==> config.mk <==
export PLATFORM = ihp-sg13g2
export DESIGN_NAME = frame_collision_unit_flat
export DESIGN_NICKNAME = d
export VERILOG_FILES = /design/src/rtl/frame_collision_unit_pkg.sv /design/src/rtl/frame_collision_unit_if.sv /design/src/rtl/frame_collision_unit_probe.sv /design/src/rtl/frame_collision_unit.sv /design/src/flat_wrapper.sv
export SDC_FILE = /design/constraint.sdc
export NUM_CORES = 1
export LEC_CHECK = 0
export ABC_AREA = 1
export BUFFER_PORTS_ARGS = -buffer_cell sg13g2_buf_2
export CAP_MARGIN = 20
export CORE_MARGIN = 22
export CORE_UTILIZATION = 30
export CTS_CLUSTER_SIZE = 4
export DETAILED_ROUTE_END_ITERATION = 6
export SLEW_MARGIN = 20
export SYNTH_ARGS = -nofsm -noshare
export SYNTH_HDL_FRONTEND = slang
export SYNTH_SLANG_ARGS = --single-unit
export TNS_END_PERCENT = 10
==> constraint.sdc <==
create_clock -name pixel_clk -period 3.2 [get_ports pixel_clk]
set_input_delay 0 -clock pixel_clk [delete_from_list [all_inputs] [get_ports pixel_clk]]
set_output_delay 0 -clock pixel_clk [all_outputs]
set_load 0.01 [all_outputs]
==> src/rtl/frame_collision_unit_pkg.sv <==
`default_nettype none
// ---------------------------------------------------------------------------
// Module   : fcu_pkg
// Purpose  : Shared collision codes, FSM state type and result encoder for
//            the per-frame collision unit.
// Revision : 1.0  initial release
// ---------------------------------------------------------------------------
package fcu_pkg;

  localparam logic [2:0] CC_NONE   = 3'd0;
  localparam logic [2:0] CC_TOP    = 3'd1;
  localparam logic [2:0] CC_BOTTOM = 3'd2;
  localparam logic [2:0] CC_LEFT   = 3'd3;
  localparam logic [2:0] CC_RIGHT  = 3'd4;
  localparam logic [2:0] CC_LOST   = 3'd7;

  // Flag vector bit order shared by the probe array and the encoder.
  localparam int FLAG_TOP    = 3;
  localparam int FLAG_BOTTOM = 2;
  localparam int FLAG_LEFT   = 1;
  localparam int FLAG_RIGHT  = 0;

  typedef enum logic [0:0] {
    ST_SCAN    = 1'b0,
    ST_RESOLVE = 1'b1
  } fcu_state_t;

  // Ball lost dominates, then top > bottom > left > right.
  function automatic logic [2:0] resolve_code(input logic lost, input logic [3:0] flags);
    logic [2:0] code;
    code = CC_NONE;
    if (lost)                   code = CC_LOST;
    else if (flags[FLAG_TOP])    code = CC_TOP;
    else if (flags[FLAG_BOTTOM]) code = CC_BOTTOM;
    else if (flags[FLAG_LEFT])   code = CC_LEFT;
    else if (flags[FLAG_RIGHT])  code = CC_RIGHT;
    return code;
  endfunction

endpackage
`default_nettype wire

==> src/rtl/frame_collision_unit_if.sv <==
`default_nettype none
// ---------------------------------------------------------------------------
// Module   : frame_collision_unit_if
// Purpose  : Valid/ack handshake carrying the per-frame collision result
//            from the pixel-domain engine to the ball logic.
// Revision : 1.0  initial release
// ---------------------------------------------------------------------------
interface frame_collision_unit_if;
  logic       coll_valid;
  logic [2:0] coll_code;
  logic       coll_ack;

  modport master (output coll_valid, output coll_code, input  coll_ack);
  modport slave  (input  coll_valid, input  coll_code, output coll_ack);
endinterface
`default_nettype wire

==> src/rtl/frame_collision_unit_probe.sv <==
`default_nettype none
// ---------------------------------------------------------------------------
// Module   : collision_probe
// Purpose  : Compares the raster position with one probe point. The probe
//            point carries one extra MSB; a set MSB means the point under-
//            or overflowed the screen and the probe is disabled.
// Revision : 1.0  initial release
// ---------------------------------------------------------------------------
module collision_probe #(
  parameter int COORD_W = 10
) (
  input  wire logic [COORD_W-1:0] x_pixel,
  input  wire logic [COORD_W-1:0] y_pixel,
  input  wire logic [COORD_W:0]   probe_x,
  input  wire logic [COORD_W:0]   probe_y,
  input  wire logic               active,
  input  wire logic               obstacle,
  output logic                    hit
);

  logic probe_en;

  // Probe hits only on an on-screen point under a visible obstacle pixel.
  always_comb begin
    probe_en = ~probe_x[COORD_W] & ~probe_y[COORD_W];
    hit      = probe_en & active & obstacle
             & (probe_x[COORD_W-1:0] == x_pixel)
             & (probe_y[COORD_W-1:0] == y_pixel);
  end

endmodule
`default_nettype wire

==> src/rtl/frame_collision_unit.sv <==
`default_nettype none
// ---------------------------------------------------------------------------
// Module   : frame_collision_unit
// Purpose  : Per-frame ball collision detection and brick bookkeeping.
//            Four probes accumulate sticky hit flags over a frame; the flags
//            are resolved to one code per frame and offered over valid/ack.
// Revision : 1.0  initial release
// ---------------------------------------------------------------------------
module frame_collision_unit
  import fcu_pkg::*;
#(
  parameter int NUM_BLOCKS = 20,
  parameter int COORD_W    = 10,
  parameter int PROBE_OFS  = 5,
  parameter int LOST_Y     = 530
) (
  input  wire logic                  pixel_clk,
  input  wire logic                  rst,
  input  wire logic [COORD_W-1:0]    x_pixel,
  input  wire logic [COORD_W-1:0]    y_pixel,
  input  wire logic                  active,
  input  wire logic                  frame_start,
  input  wire logic [COORD_W-1:0]    ball_x,
  input  wire logic [COORD_W-1:0]    ball_y,
  input  wire logic [4:0]            ball_size,
  input  wire logic                  solid,
  input  wire logic [NUM_BLOCKS-1:0] block_pix,
  input  wire logic                  level_reset,
  frame_collision_unit_if.master     coll_if,
  output logic                       overrun,
  output logic [NUM_BLOCKS-1:0]      blocks_alive,
  output logic [5:0]                 blocks_left,
  output logic                       level_clear
);

  localparam logic [COORD_W:0]      OFS_W    = (COORD_W+1)'(PROBE_OFS);
  localparam logic [COORD_W-1:0]    LOST_Y_W = COORD_W'(LOST_Y);
  localparam logic [NUM_BLOCKS-1:0] ONE_B    = NUM_BLOCKS'(1);
  localparam logic [5:0]            NUM_B6   = 6'(NUM_BLOCKS);

  fcu_state_t            state_q, state_d;
  logic [3:0]            flags_q, flags_d;
  logic [3:0]            snap_q, snap_d;
  logic                  lost_q, lost_d;
  logic                  armed_q, armed_d;
  logic                  coll_valid_q, coll_valid_d;
  logic [2:0]            coll_code_q, coll_code_d;
  logic                  overrun_q, overrun_d;
  logic [NUM_BLOCKS-1:0] blocks_alive_q, blocks_alive_d;
  logic [5:0]            blocks_left_q, blocks_left_d;
  logic                  level_clear_q, level_clear_d;

  logic [COORD_W:0]      bx, by, size_w, half;
  logic [COORD_W:0]      probe_x [4];
  logic [COORD_W:0]      probe_y [4];
  logic [3:0]            probe_hit;
  logic [NUM_BLOCKS-1:0] alive_pix, kill_mask;
  logic                  brick_under, obstacle;

  // Probe coordinates with one guard bit so wrap-around shows up in the MSB.
  always_comb begin
    bx     = {1'b0, ball_x};
    by     = {1'b0, ball_y};
    size_w = (COORD_W+1)'(ball_size);
    half   = size_w >> 1;
    probe_x[FLAG_TOP]    = bx + half;
    probe_y[FLAG_TOP]    = by - OFS_W;
    probe_x[FLAG_BOTTOM] = bx + half;
    probe_y[FLAG_BOTTOM] = by + size_w + OFS_W;
    probe_x[FLAG_LEFT]   = bx - OFS_W;
    probe_y[FLAG_LEFT]   = by + half;
    probe_x[FLAG_RIGHT]  = bx + size_w + OFS_W;
    probe_y[FLAG_RIGHT]  = by + half;
  end

  // Only live bricks count as obstacles; the kill targets the lowest one.
  always_comb begin
    alive_pix   = block_pix & blocks_alive_q;
    brick_under = |alive_pix;
    obstacle    = solid | brick_under;
    kill_mask   = alive_pix & (~alive_pix + ONE_B);
  end

  for (genvar i = 0; i < 4; i++) begin : g_probe
    collision_probe #(
      .COORD_W (COORD_W)
    ) u_probe (
      .x_pixel  (x_pixel),
      .y_pixel  (y_pixel),
      .probe_x  (probe_x[i]),
      .probe_y  (probe_y[i]),
      .active   (active),
      .obstacle (obstacle),
      .hit      (probe_hit[i])
    );
  end

  // Brick state: level_reset re-arms and overrides any kill in the same cycle.
  always_comb begin
    blocks_alive_d = blocks_alive_q;
    blocks_left_d  = blocks_left_q;
    if (level_reset) begin
      blocks_alive_d = '1;
      blocks_left_d  = NUM_B6;
    end else if ((|probe_hit) && brick_under) begin
      blocks_alive_d = blocks_alive_q & ~kill_mask;
      blocks_left_d  = blocks_left_q - 6'd1;
    end
    level_clear_d = (blocks_left_q == 6'd1) && (blocks_left_d == 6'd0);
  end

  // Frame FSM: snapshot flags at frame_start, resolve and publish next cycle.
  // The first frame_start after reset only arms, so a frame cut short by
  // reset never produces a result.
  always_comb begin
    state_d      = state_q;
    flags_d      = flags_q | probe_hit;
    snap_d       = snap_q;
    lost_d       = lost_q;
    armed_d      = armed_q;
    coll_valid_d = coll_valid_q;
    coll_code_d  = coll_code_q;
    overrun_d    = overrun_q;

    if (coll_valid_q && coll_if.coll_ack) begin
      coll_valid_d = 1'b0;
    end

    case (state_q)
      ST_SCAN: begin
        if (frame_start) begin
          flags_d = probe_hit;
          armed_d = 1'b1;
          if (armed_q) begin
            snap_d  = flags_q;
            lost_d  = ball_y > LOST_Y_W;
            state_d = ST_RESOLVE;
          end
        end
      end
      ST_RESOLVE: begin
        if (!coll_valid_q || coll_if.coll_ack) begin
          coll_valid_d = 1'b1;
          coll_code_d  = resolve_code(lost_q, snap_q);
        end else begin
          overrun_d = 1'b1;
        end
        state_d = ST_SCAN;
      end
      default: state_d = ST_SCAN;
    endcase
  end

  // State and result registers.
  always_ff @(posedge pixel_clk or posedge rst) begin
    if (rst) begin
      state_q        <= ST_SCAN;
      flags_q        <= '0;
      snap_q         <= '0;
      lost_q         <= 1'b0;
      armed_q        <= 1'b0;
      coll_valid_q   <= 1'b0;
      coll_code_q    <= CC_NONE;
      overrun_q      <= 1'b0;
      blocks_alive_q <= '1;
      blocks_left_q  <= NUM_B6;
      level_clear_q  <= 1'b0;
    end else begin
      state_q        <= state_d;
      flags_q        <= flags_d;
      snap_q         <= snap_d;
      lost_q         <= lost_d;
      armed_q        <= armed_d;
      coll_valid_q   <= coll_valid_d;
      coll_code_q    <= coll_code_d;
      overrun_q      <= overrun_d;
      blocks_alive_q <= blocks_alive_d;
      blocks_left_q  <= blocks_left_d;
      level_clear_q  <= level_clear_d;
    end
  end

  assign coll_if.coll_valid = coll_valid_q;
  assign coll_if.coll_code  = coll_code_q;
  assign overrun            = overrun_q;
  assign blocks_alive       = blocks_alive_q;
  assign blocks_left        = blocks_left_q;
  assign level_clear        = level_clear_q;

endmodule
`default_nettype wire

==> src/flat_wrapper.sv <==
// flat-port wrapper written by rule: the top's interface ports become plain ports
module frame_collision_unit_flat import fcu_pkg::*;
#(
  parameter int NUM_BLOCKS = 20,
  parameter int COORD_W    = 10,
  parameter int PROBE_OFS  = 5,
  parameter int LOST_Y     = 530
)
  (pixel_clk, rst, x_pixel, y_pixel, active, frame_start, ball_x, ball_y, ball_size, solid, block_pix, level_reset, overrun, blocks_alive, blocks_left, level_clear, coll_if_coll_valid, coll_if_coll_code, coll_if_coll_ack);
  frame_collision_unit_if coll_if_i ();
  input  wire logic pixel_clk;
  input  wire logic rst;
  input  wire logic [COORD_W-1:0] x_pixel;
  input  wire logic [COORD_W-1:0] y_pixel;
  input  wire logic active;
  input  wire logic frame_start;
  input  wire logic [COORD_W-1:0] ball_x;
  input  wire logic [COORD_W-1:0] ball_y;
  input  wire logic [4:0] ball_size;
  input  wire logic solid;
  input  wire logic [NUM_BLOCKS-1:0] block_pix;
  input  wire logic level_reset;
  output logic overrun;
  output logic [NUM_BLOCKS-1:0] blocks_alive;
  output logic [5:0] blocks_left;
  output logic level_clear;
  output wire logic [$bits(coll_if_i.coll_valid)-1:0] coll_if_coll_valid;
  output wire logic [$bits(coll_if_i.coll_code)-1:0] coll_if_coll_code;
  input wire logic [$bits(coll_if_i.coll_ack)-1:0] coll_if_coll_ack;
  assign coll_if_coll_valid = coll_if_i.coll_valid;
  assign coll_if_coll_code = coll_if_i.coll_code;
  assign coll_if_i.coll_ack = coll_if_coll_ack;
  frame_collision_unit #(.NUM_BLOCKS(NUM_BLOCKS), .COORD_W(COORD_W), .PROBE_OFS(PROBE_OFS), .LOST_Y(LOST_Y)) u_core (.pixel_clk(pixel_clk), .rst(rst), .x_pixel(x_pixel), .y_pixel(y_pixel), .active(active), .frame_start(frame_start), .ball_x(ball_x), .ball_y(ball_y), .ball_size(ball_size), .solid(solid), .block_pix(block_pix), .level_reset(level_reset), .coll_if(coll_if_i), .overrun(overrun), .blocks_alive(blocks_alive), .blocks_left(blocks_left), .level_clear(level_clear));
endmodule
; ---- After elaboration in Yosys (flattened, before gate mapping)
; Index checks and enable logic that the tools add are counted.
[totals]
ff_bits = 43
input_bits = 72
[classes]
n_addsub = 10
n_lt_le_gt_ge = 1
n_eq_ne = 7
muxes = 17
n_bitwise = 35
reduce_logical = 13
[op_table]
columns = operator, n
row1 = $and 20x20->20, 3
row2 = $eq 10x10->1, 6
row3 = $mux 20, 2
row4 = $not 20->20, 2
row5 = $add 10x4->11, 2
row6 = $add 10x5->11, 2
row7 = $add 11x3->11 const B, 2
row8 = $sub 10x3->11 const B, 2
row9 = $add 20x1->20 const B, 1
row10 = $and 1x1->1, 20
row11 = $reduce_or 20->1, 1
row12 = $mux 3, 5
row13 = $mux 6, 2
row14 = $gt 10x10->1 const B, 1
row15 = $mux 4, 2
row16 = $not 1->1, 8
row17 = $eq 6x1->1 const B, 1
row18 = $logic_not 6->1, 1
row19 = $reduce_and 2->1, 3
row20 = $sub 6x1->6 const B, 1
row21 = $mux 1, 5
row22 = $or 4x4->4, 1
row23 = $reduce_or 4->1, 1
row24 = $logic_and 1x1->1, 3
row25 = 6 further kinds, 6

; ---- Longest topological paths before layout
; Gate-level depths: netlist of the first run.
[depth]
word_depth = 14
mapped_depth = 25
mapped_depth_nobuf = 22

; ---- Modules after synthesis
; Synthesis of the first run repeated with hierarchy kept, for this count alone.
[hier_totals]
hier_cells = 748
area_unflattened_um2 = 8571.0
[modules_own_cells]
columns = module, n_inst, cells_per_inst, area_each_um2, seq_area_each_um2
row1 = frame_collision_unit, 1, 452, 6045.3, 2106.5
row2 = collision_probe, 4, 74, 631.4, 0.0

; ---- Least setup slack after synthesis of the first run
; OpenSTA, ideal clock, no wires.
[synth_timing]
path_kind = flip-flop to flip-flop
from = register u_core.blocks_alive_q[0], in the netlist u_core.blocks_alive[0]
to = register u_core.level_clear_q, in the netlist u_core.level_clear
setup_time_ns = 0.122
arrival_ns = 1.705
required_ns = 3.078
setup_slack_ns = 1.373
path_stages_with_launch = 21
n_path_buf = 1
synth_period_minus_slack_ns = 1.827
path_cell_list = dfrbpq_1 inv_2 nand2_1 nand2_1 nor2_2 nand2_2 inv_2 nand3_1 nor3_2 nand4_1 nor2_2 nand2b_2 nand4_1 nand2_1 nor2_2 nor2_2 buf_8 xor2_1 nand2_2 nand2_2 nor2_2
[synth_between]
elab_chain_cells = 12
elab_cells_between_ends = 21
classes_between = mux: 2 / bitwise: 14 / reduce/logical: 5
[synth_lines]
columns = element, line
row1 = "start, declared", frame_collision_unit.sv:49  ; logic [NUM_BLOCKS-1:0] blocks_alive_q, blocks_alive_d;
row2 = "start signal, assigned", frame_collision_unit.sv:177  ; blocks_alive_q <= blocks_alive_d;
row3 = $and 20x20->20 *, frame_collision_unit.sv:78  ; alive_pix = block_pix & blocks_alive_q;
row4 = $reduce_or 20->1 *, frame_collision_unit.sv:79  ; brick_under = |alive_pix;
row5 = $or 1x1->1, frame_collision_unit.sv:80  ; obstacle = solid | brick_under;
row6 = $and 1x1->1, frame_collision_unit_probe.sv:26  ; hit = probe_en & active & obstacle
row7 = $and 1x1->1, frame_collision_unit_probe.sv:27  ; & (probe_x[COORD_W-1:0] == x_pixel)
row8 = $and 1x1->1, frame_collision_unit_probe.sv:28  ; & (probe_y[COORD_W-1:0] == y_pixel);
row9 = $reduce_or 4->1, frame_collision_unit.sv:105  ; end else if ((|probe_hit) && brick_under) begin
row10 = $logic_and 1x1->1 *, frame_collision_unit.sv:105
row11 = $mux 6 *, frame_collision_unit.sv:105
row12 = $mux 6 *, frame_collision_unit.sv:102  ; if (level_reset) begin
row13 = $logic_not 6->1 *, frame_collision_unit.sv:109  ; level_clear_d = (blocks_left_q == 6'd1) && (blocks_left_d == 6'd0);
row14 = $logic_and 1x1->1 *, frame_collision_unit.sv:109
row15 = via u_core.level_clear_d, frame_collision_unit.sv:51  ; logic level_clear_q, level_clear_d;
row16 = "end signal, assigned", frame_collision_unit.sv:179  ; level_clear_q <= level_clear_d;
row17 = "end, declared", frame_collision_unit.sv:51
; Mark *: on every way through the listed nets, which the timed path passes. The rest lies on a longest branch.
; A chain may end at the register's enable or synchronous reset.

; ---- Final worst setup path of the first run
; Ends and elaborated chain as after synthesis.

==> results of run 1 <==
[synth_stat cells (9+ instances only)]
library cell / n
nand3_1: 83
nand2b_1: 10
nor2_2: 9
o21ai_1: 22
buf_8: 10
nor2b_1: 20
xor2_1: 11
a21oi_1: 42
nor2_1: 65
inv_1: 122
nand2_1: 153
dfrbpq_1: 43
nor3_1: 16
nand2_2: 20
nand4_1: 18
xnor2_1: 65
[registers in the layout (all words and copies together) (netlist names)]
| name | count |
|---|---|
| u_core.blocks_alive | 20 |
| u_core.blocks_left | 6 |
| u_core.overrun | 1 |
| u_core.state_q | 1 |
| u_core.level_clear | 1 |
| u_core.armed_q | 1 |
| u_core.flags_q | 4 |
| u_core.coll_if.coll_code | 3 |
| u_core.lost_q | 1 |
| u_core.coll_if.coll_valid | 1 |
| u_core.snap_q | 4 |
[cells in the final DEF (no fill, tap or decap), types with 4 or more instances in the layout]
master and n:
nand2_1 153, dfrbpq_1 43, nor2_1 65, a21oi_1 42, inv_2 5, nand2_2 20, o21ai_1 22, buf_2 103
inv_1 127, and2_1 6, nand4_1 18, xor2_1 11, nand3_1 83, buf_8 9, nor3_1 16, nor2b_1 20
buf_1 17, a22oi_1 6, nor2_2 9, xnor2_1 65, a21o_1 4, nand2b_1 10, nor3_2 6
[stage by stage]
| stage | instance area (um^2) | utilization | std cells | power [uW] | hold WS (ns) |
|---|---|---|---|---|---|
| 6_report | 9430 | 0.337 | 868 | 1430 | 0.0162 |
| 5_1_grt | 9430 | 0.337 | 868 | 1500 | 0.00221 |
| 4_1_cts | 9430 | 0.337 | 868 | 1440 | 0.00286 |
| 3_5_place_dp | 9170 | 0.328 | 853 | 1080 | 0.145 |
| 3_3_place_gp | 9170 | 0.328 | 853 | 1080 | 0.143 |
| 2_1_floorplan | 8500 | - | 755 | 999 | 0.109 |
[report_power, final]
| part | total, uW | switching, uW | internal (uW) |
|---|---|---|---|
| logic | 334 | 196 | 138 |
| clock network | 352 | 140 | 211 |
| registers | 744 | 4.57 | 739 |
| total | 1430 | 341 | 1090 |
[worst paths after layout]
check | end | slack [ns] | cells past startpoint
hold / removal | u_core.blocks_alive[3] | 0.02 | 3
hold reg to reg | u_core.overrun | 0.28 | 1
setup / recovery | u_core.level_clear | 0.92 | 20
max in group asynchronous | u_core.blocks_left[3] | 2.36 | 5
setup reg to reg | u_core.level_clear | 0.92 | 20
min in group asynchronous | u_core.coll_if.coll_code[0] | 0.16 | 2
[layer usage]
metal,vias to the layer above,share of wire,GRT usage,wire length (um)
Metal1,2624,-,-,-
Metal2,2143,0.53,0.138,10000
Metal3,71,0.45,0.0901,8460
Metal4,4,0.023,0,443
Metal5,-,0.00042,0,8
[cells by family (layout without fill, tap and decap cells)]
group / after synthesis / in the layout / share of synthesized area
simple gates: 412 / 412 / 0.411
buf+inv: 149 / 262 / 0.128
xor+xnor: 76 / 76 / 0.130
compound gates: 75 / 75 / 0.0837
flops: 43 / 43 / 0.248
[worst max-delay path, cell delays in order (launching register included)]
cell and delay, ns:
dfrbpq_1 0.18, inv_2 0.03, nand2_1 0.06, nand2_1 0.08, nor2_2 0.07, nand2_2 0.09
inv_2 0.05, nand3_1 0.11, nor3_2 0.11, nand4_1 0.28, nor3_2 0.24, nor3_2 0.11
nand2_1 0.07, nand2_1 0.07, nor2_2 0.11, nor2_2 0.10, buf_1 0.14, xor2_1 0.12
nand2_2 0.05, nand2_2 0.05, nor2_2 0.05
[layout make-up]
cell class,instances,area (um^2)
multi-input combinational,563,5310
timing repair buffer,121,1070
fill,1955,18500
clock buffer,9,212
clock inverter,5,27.2
inverter,127,700
sequential,43,2110
[what timing repair did]
action	in CTS	in global routing
setup buffers	0	0
hold buffers	1	0
hold endpoints to repair	2	0
resized for setup	0	0
==> out/summary.txt, run 1 <==
Std-Cell Rows - 44
Share of layout cells above drive strength 1 - 0.179
Clock Path Buffers - 2
Clock latency on the worst-skew pair - 0.17 ns
Critical-path maximum fanout - 7
Congestion Overflow GR - 0
P_leak - 1.17 uW
# port buffers - 103
CP required - 3.25 ns
Setup Crit Path Kind - register to register
Setup TNS - 0 ns
Die width - 212 um
Synth area leader - dfrbpq_1
RePlAce Congestion - 0.551
Final WL - 18,900 um
Seq/Total Area, Yosys - 0.248
Vias - 4,842
CTS root buf - buf_8
Net Count, Synth - 827
Main flop type after synthesis - dfrbpq_1
Clock Skews - 0.00249 ns
Power density cells - 152 nW/um^2
Pre-CTS WS - 0.798 ns
Setup violations, final - 0
Synth cell types - 30
Area of the core - 27,900 um^2
CTS Buf Count - 9
Worst slew pin tran - 0.324 ns
Routed Antenna Nets - 0
Clk sinks - 43
Final HPWL DP - 16,400 um
DRT iter0 DRCs - 182
CP arrival - 2.33 ns
Status - complete, no violations
Fmax - 439 MHz
First-pass DRT Iterations - 4
Area grow syn2layout - 10.9%
Largest net degree at the start of global routing - 9
Worst Setup SP - u_core.blocks_alive[0]
Hold path start - block_pix[3]
Vias in the first global route - 4,999
N_taps - 0
Initial antenna violation count - 0
H-tree levels - 3
Post-route DRC - 0
Reg2reg start - u_core.blocks_alive[0]
Setup WS post-layout - 0.922 ns
Initial core utilization - 0.304
Fin crit share - 0.712
Dominant cells by area after synthesis - dfrbpq_1 25%, nand2_1 13%, xnor2_1 11%
Final net count - 937
Warnings, synthesis - 1
Max-slew headroom - 0.871
First-pass GRT wire length - 29,700 um
Maximum VDD drop - 1.35 mV
RSZ-0062 raised after global routing - no
Fin. max-slew vios - 0
Max-fanout violation count - 0
TritonCTS clock tree - done
Setup crit end kind - register
Die Y - 212 um
Tmin final - 2.28 ns
ANT cells - 0
Vias per cell - 5.58
Worst hold-check path type - input port to register
Seq cells post-synth - 43
Tot GR Track Use - 0.0557
Mapped Cells - 755
Startpoint Class - register
Hold Fails Final Rpt - 0
# IOs - 104
Avg Cell Area, Syn - 11.3 um^2
Yosys top cell area share - 0.248
Average wire per standard cell - 21.8 um
MaxCap Viol Count - 0
Die area - 45,100 um^2
Synthesized cell area - 8500 um^2
Worst-path clk slew - 0.03 ns
Note: power is estimated with default switching activity, not from simulation.
==> run 2: changes to the inputs <==
==> constraint.sdc (replaced) <==
create_clock -name pixel_clk -period 2.4 [get_ports pixel_clk]
set_input_delay 0 -clock pixel_clk [delete_from_list [all_inputs] [get_ports pixel_clk]]
set_output_delay 0 -clock pixel_clk [all_outputs]
set_load 0.01 [all_outputs]
==> run 2 against run 1 <==
Compared with the run above:
- clock power up 33%
- final area increased by 0.73%
- register-to-register slack worse by 0.56 ns
- routed wire length is 1.3% lower
- sequential share of layout area fell by 0.16 points
- non-clock buffer count grew 6
- global-route usage is essentially flat
==> out/summary.txt, run 2 (synthesized netlist as in run 1, its figures left out) <==
First-pass GRT wire length - 29,400 um (was 29,700 um)
Sw frac - 0.237 (was 0.238)
Final net count - 943 (was 937)
CP required - 2.45 ns (was 3.25 ns)
Worst Setup SP - block_pix[4] (was u_core.blocks_alive[0])
Setup violations, final - 0 (unchanged)
Fin crit share - 0.874
FF-to-FF path depth - 17 (was 20)
Worst-path clk slew - 0.03 ns (about the same)
Vias per cell - 5.56 (was 5.58)
Maximum VDD drop - 2.93 mV (was 1.35 mV)
Vias - 4,862 (was 4,842)
Clock latency on the worst-skew pair - 0.17 ns (about the same)
Critical-path maximum fanout - 8 (was 7)
Setup Crit Path Kind - input port to register (was register to register)
N_taps - 0 (unchanged)
Combinational share of power - 0.235 (was 0.234)
Dpl cell area - 9190 um^2 (was 9170 um^2)
Register area - 2110 um^2 (unchanged)
WL Metal4 - 409 um (was 443 um)
RePlAce Congestion - 0.554 (was 0.551)
Fmax - 477 MHz
DRT iter0 DRCs - 155 (was 182)
Reg2reg start - u_core.blocks_alive[4] (was u_core.blocks_alive[0])
Die width - 212 um (unchanged)
Max-fanout violation count - 0 (unchanged)
Final WL - 18,700 um (was 18,900 um)
H-tree levels - 3 (unchanged)
Tmin final - 2.10 ns
Most frequent cells in the layout - 153 x nand2_1, 127 x inv_1, 103 x buf_2 (unchanged)
Fin. max-slew vios - 0 (unchanged)
Std-Cell Rows - 44 (unchanged)
Max-slew headroom - 0.873 (was 0.871)
Post-route DRC - 0 (unchanged)
Area occupied by multi-input gates - 5310 um^2 (unchanged)
First-pass DRT Iterations - 4 (unchanged)
# port buffers - 103 (unchanged)
Most common cell after layout, fill and taps aside - nand2_1 (unchanged)
CTS Buf Count - 9 (unchanged)
ANT cells - 0 (unchanged)
Hold Fails Final Rpt - 0 (unchanged)
P_leak - 1.18 uW (was 1.17 uW)
Clock Skews - 0.00168 ns (was 0.00249 ns)
Largest net degree at the start of global routing - 9 (unchanged)
Sequential share of power - 0.520 (about the same)
CP arrival - 2.15 ns (was 2.33 ns)
CTS root buf - buf_8 (unchanged)
Clock Path Buffers - 2 (unchanged)
Congestion Overflow GR - 0 (unchanged)
Die area - 45,100 um^2 (unchanged)
Setup crit end kind - register (unchanged)
Area of the core - 27,900 um^2 (unchanged)
# IOs - 104 (unchanged)
Layout fillers - 1,904 (was 1,955)
Psw - 451 uW (was 341 uW)
Int Pwr - 1450 uW (was 1090 uW)
Metal2 wire length - 9750 um (was 10,000 um)
RSZ-0062 raised after global routing - no (unchanged)
Average wire per standard cell - 21.4 um (was 21.8 um)
Status - complete, no violations (unchanged)
Tot GR Track Use - 0.0552 (was 0.0557)
TritonCTS clock tree - done (unchanged)
Worst hold-check path type - input port to register (unchanged)
Vias in the first global route - 4,958 (was 4,999)
Final HPWL DP - 16,200 um (was 16,400 um)
Setup TNS - 0 ns (unchanged)
Design area - 9490 um^2 (was 9430 um^2)
Power density cells - 201 nW/um^2 (was 152 nW/um^2)
Max reg flops - 20 (unchanged)
Die Y - 212 um (unchanged)
Area grow syn2layout - 11.7% (was 10.9%)
Clk sinks - 43 (unchanged)
R2r setup slk - 0.36 ns (was 0.92 ns)
MaxCap Viol Count - 0 (unchanged)
Startpoint Class - input port (was register)
Initial core utilization - 0.304 (unchanged)
Routed Antenna Nets - 0 (unchanged)
Worst slew pin tran - 0.319 ns (was 0.324 ns)
R2R Path End - u_core.blocks_alive[2] (was u_core.level_clear)
Share of layout cells above drive strength 1 - 0.178 (was 0.179)
CP Capture Point - u_core.blocks_alive[2] (was u_core.level_clear)
Initial antenna violation count - 0 (unchanged)
Clock share of power - 0.245 (was 0.246)
Metal3 WL - 8500 um (was 8460 um)
[run 2: worst max-delay path, stage by stage]
cell and delay (ns):
dlygate4sd3_1 0.36, buf_2 0.08, nand2_1 0.05, o21ai_1 0.09, nor3_1 0.15, nand3_1 0.16
nor3_2 0.11, nand4_1 0.13, buf_4 0.12, nor3_2 0.16, nor3_2 0.10, nand2_1 0.06
nand2_1 0.07, nor2_2 0.11, nor2_2 0.10, buf_1 0.16, nand4_1 0.07, a21oi_1 0.06
[run 2: cell type report]
type | count | share of cell area
multi-input cells | 563 | 0.559
clock inverters | 5 | 0.00287
inverters | 127 | 0.0738
clock buffers | 9 | 0.0224
repair buffers | 127 | 0.120
flip-flops and latches | 43 | 0.222
[run 2: metal layers]
metal	up-vias	part of all wire	GRT usage
Metal3	65	0.46	0.0917
Metal1	2639	-	-
Metal4	2	0.022	0
Metal2	2156	0.52	0.134
Metal5	-	0.00021	0
[run 2: power by group through the flow]
stage,clock [uW],sequential (uW),combinational [uW]
after global routing,505,993,503
after global placement,0,1000,440
after floorplan,0,1000,329
final,467,992,449
after CTS,477,992,449
after detailed placement,0,1000,445
[run 2: how the worst min path moves through the flow]
stage	depth (start not counted)	from	slack, ns	endpoint
finish	3	block_pix[14]	0.01	u_core.blocks_alive[14]
global route	3	block_pix[7]	0.004	u_core.blocks_alive[7]
CTS	3	block_pix[3]	0.001	u_core.blocks_alive[3]
detailed placement	2	level_reset	0.15	u_core.blocks_alive[11]
global placement	2	level_reset	0.15	u_core.blocks_alive[6]
floorplan	2	block_pix[6]	0.11	u_core.blocks_alive[6]
[run 2: repair_timing]
| item | CTS | global route |
|---|---|---|
| hold buffers | 2 | 1 |
| hold endpoints to repair | 3 | 1 |
| endpoints found under the setup margin | 0 | 15 |
| setup buffers | 0 | 1 |
| resized for setup | 0 | 0 |
[run 2: metrics by stage]
step	hold slack, ns	setup WS (ns)	cells	total power, uW	utilization
after floorplan	0.109	0.573	755	1330	-
after global placement	0.154	0.242	856	1440	0.329
after detailed placement	0.154	0.152	856	1450	0.329
after CTS	0.00107	0.222	872	1920	0.339
after global routing	0.00387	0.0762	874	2000	0.340
final	0.0129	0.302	874	1910	0.340
==> run 3: changes to the inputs <==
--- a/config.mk
+++ b/config.mk
@@ -12,6 +12,7 @@
 export CORE_UTILIZATION = 30
 export CTS_CLUSTER_SIZE = 4
 export DETAILED_ROUTE_END_ITERATION = 6
+export PLACE_DENSITY = 0.49
 export SLEW_MARGIN = 20
 export SYNTH_ARGS = -nofsm -noshare
 export SYNTH_HDL_FRONTEND = slang
==> run 3 against run 2 <==
Compared with the run above:
- worst setup slack got worse by 0.0073 ns
- first-iteration DRC count increased by 0.65%
- final cell count decreased by 0.34%
- highest routed layer is now Metal4
- critical endpoint is now u_core.level_clear
==> out/summary.txt, run 3 (synthesized netlist as in run 1, its figures left out) <==
Reg2reg start - u_core.blocks_alive[0] (was u_core.blocks_alive[4])
Share of layout cells above drive strength 1 - 0.179 (was 0.178)
TritonCTS clock tree - done (unchanged)
CP required - 2.46 ns (was 2.45 ns)
Power density cells - 202 nW/um^2 (was 201 nW/um^2)
Area occupied by multi-input gates - 5310 um^2 (unchanged)
Critical-path maximum fanout - 8 (unchanged)
Fin. max-slew vios - 0 (unchanged)
Tot GR Track Use - 0.0568 (was 0.0552)
R2R Path End - u_core.level_clear (was u_core.blocks_alive[2])
Fin Hold WS - 0.0104 ns (was 0.0129 ns)
Setup crit end kind - register (unchanged)
Clock latency on the worst-skew pair - 0.18 ns (was 0.17 ns)
H-tree levels - 3 (unchanged)
RePlAce Congestion - 0.535 (was 0.554)
RSZ-0062 raised after global routing - no (unchanged)
Crit-path max cell delay - 0.24 ns (was 0.36 ns)
Buffers & Inverters on Critical Path - 2 (was 4)
Die area - 45,100 um^2 (unchanged)
Int Pwr - 1450 uW (about the same)
Register area - 2110 um^2 (unchanged)
N_taps - 0 (unchanged)
Clock Path Buffers - 2 (unchanged)
Post-route DRC - 0 (unchanged)
Max reg flops - 20 (unchanged)
CTS root buf - buf_8 (unchanged)
CP top delay family - simple AND/OR/NAND/NOR gates (unchanged)
End of the worst hold path - u_core.blocks_alive[3] (was u_core.blocks_alive[14])
Std-Cell Rows - 44 (unchanged)
Slowest-stage cell, CP - nand4_1 (was dlygate4sd3_1)
Worst hold path depth - 3 (unchanged)
Worst slew pin tran - 0.296 ns (was 0.319 ns)
Area grow syn2layout - 11.2% (was 11.7%)
Tmin final - 2.11 ns (was 2.10 ns)
First-pass DRT Iterations - 4 (unchanged)
Most common cell after layout, fill and taps aside - nand2_1 (unchanged)
ANT cells - 0 (unchanged)
Sw frac - 0.238 (was 0.237)
Hold Buf Count CTS - 1 (was 2)
Average wire per standard cell - 21.9 um (was 21.4 um)
Max-fanout violation count - 0 (unchanged)
Die Y - 212 um (unchanged)
Worst hold-check path type - input port to register (unchanged)
Setup TNS - 0 ns (unchanged)
Largest net degree at the start of global routing - 9 (unchanged)
Sequential share of power - 0.520 (about the same)
Layout fillers - 1,975 (was 1,904)
Hold Fails Final Rpt - 0 (unchanged)
First-pass GRT wire length - 29,700 um (was 29,400 um)
Critical path depth - 19 (was 18)
Vias per cell - 5.44 (was 5.56)
Initial antenna violation count - 0 (unchanged)
Maximum VDD drop - 9.01 mV (was 2.93 mV)
MaxCap Viol Count - 0 (unchanged)
Startpoint Class - register (was input port)
Most frequent cells in the layout - 153 x nand2_1, 127 x inv_1, 104 x buf_2 (was 153 x nand2_1, 127 x inv_1, 103 x buf_2)
Vias in the first global route - 4,921 (was 4,958)
Vias - 4,738 (was 4,862)
Worst-path clk slew - 0.03 ns (about the same)
CP arrival - 2.16 ns (was 2.15 ns)
Clock share of power - 0.246 (was 0.245)
Clock Skews - 0.00344 ns (was 0.00168 ns)
Worst-path cell chain - inv_2, nand2_1, nand2_1, nor2_2, nand2_2, inv_2, nand3_1, nor3_2, nand4_1, nor3_2, nor3_2, nand2_1, nand2_1, nor2_2, nor2_2, xor2_1, nand2_2, nand2_2, nor2_2 (was dlygate4sd3_1, buf_2, nand2_1, o21ai_1, nor3_1, nand3_1, nor3_2, nand4_1, buf_4, nor3_2, nor3_2, nand2_1, nand2_1, nor2_2, nor2_2, buf_1, nand4_1, a21oi_1)
DRT iter0 DRCs - 156 (was 155)
# port buffers - 103 (unchanged)
Psw - 454 uW (was 451 uW)
Fin crit share - 0.877 (was 0.874)
Fmax - 475 MHz (was 477 MHz)
Final HPWL DP - 16,800 um (was 16,200 um)
Combinational share of power - 0.234 (was 0.235)
Initial core utilization - 0.304 (unchanged)
Setup Crit Path Kind - register to register (was input port to register)
Status - complete, no violations (unchanged)
Hold path start - block_pix[3] (was block_pix[14])
Routed Antenna Nets - 0 (unchanged)
Max-slew headroom - 0.882 (was 0.873)
R2r setup slk - 0.29 ns (was 0.36 ns)
Area of the core - 27,900 um^2 (unchanged)
P_leak - 1.17 uW (was 1.18 uW)
Clk sinks - 43 (unchanged)
Die width - 212 um (unchanged)
Final WL - 19,100 um (was 18,700 um)
Setup violations, final - 0 (unchanged)
Final net count - 940 (was 943)
FF-to-FF path depth - 19 (was 17)
# IOs - 104 (unchanged)
Post CTS Setup Buffer Count - 0 (unchanged)
Congestion Overflow GR - 0 (unchanged)
CTS Buf Count - 9 (unchanged)
Post-CTS sizing - 0 (unchanged)
-- run 3: cell count changes in the layout (fill, tap and decap cells not counted), sizes merged --
cell         previous run  this run
dlygate4sd3             3         1
buf                   133       132
-- run 3: worst register-to-register path, stage delays in order, from the launching register on --
cell and delay [ns]:
dfrbpq_1 0.18, inv_2 0.04, nand2_1 0.06, nand2_1 0.07, nor2_2 0.07, nand2_2 0.09
inv_2 0.05, nand3_1 0.12, nor3_2 0.11, nand4_1 0.24, nor3_2 0.22, nor3_2 0.10
nand2_1 0.07, nand2_1 0.07, nor2_2 0.11, nor2_2 0.11, xor2_1 0.13, nand2_2 0.05
nand2_2 0.05, nor2_2 0.05
-- run 3: worst max path at each step --
stage                           start                 endpoint  slack, ns
4_1_cts        u_core.blocks_alive[0]       u_core.level_clear       0.25
3_5_place_dp             ball_size[2]  u_core.blocks_alive[15]       0.16
3_3_place_gp             ball_size[2]  u_core.blocks_alive[15]       0.15
6_report       u_core.blocks_alive[0]       u_core.level_clear       0.29
5_1_grt                  ball_size[2]  u_core.blocks_alive[15]       0.07
2_1_floorplan  u_core.blocks_alive[0]       u_core.level_clear       0.57
-- run 3: metrics by stage --
stage                     std cells  instance area [um^2]  power, uW  setup slack (ns)   util
final                           871                  9450       1910             0.295  0.338
after CTS                       871                  9450       1920             0.247  0.338
after detailed placement        856                  9190       1450             0.157  0.329
after floorplan                 755                  8500       1330             0.573      -
after global placement          856                  9190       1450             0.148  0.329
after global routing            871                  9450       2010            0.0656  0.338
-- run 3: layout make-up --
type	instances	area share
clock buffers	9	0.0225
repair buffers	124	0.116
inverters	127	0.0741
clock inverters	5	0.00288
multi-input cells	563	0.561
flip-flops and latches	43	0.223
-- run 3: power by group through the flow --
stage / clock (uW) / sequential, uW / combinational, uW
after CTS: 482 / 992 / 451
after floorplan: 0 / 1000 / 329
after global routing: 516 / 992 / 503
after global placement: 0 / 1000 / 449
final: 470 / 992 / 447
after detailed placement: 0 / 1000 / 448
-- run 3: layer usage --
metal	wire length (um)	global-route usage	up-vias
Metal1	-	-	2632
Metal5	0	0	-
Metal4	238	0.00129	0
Metal3	8540	0.0919	38
Metal2	10300	0.139	2068
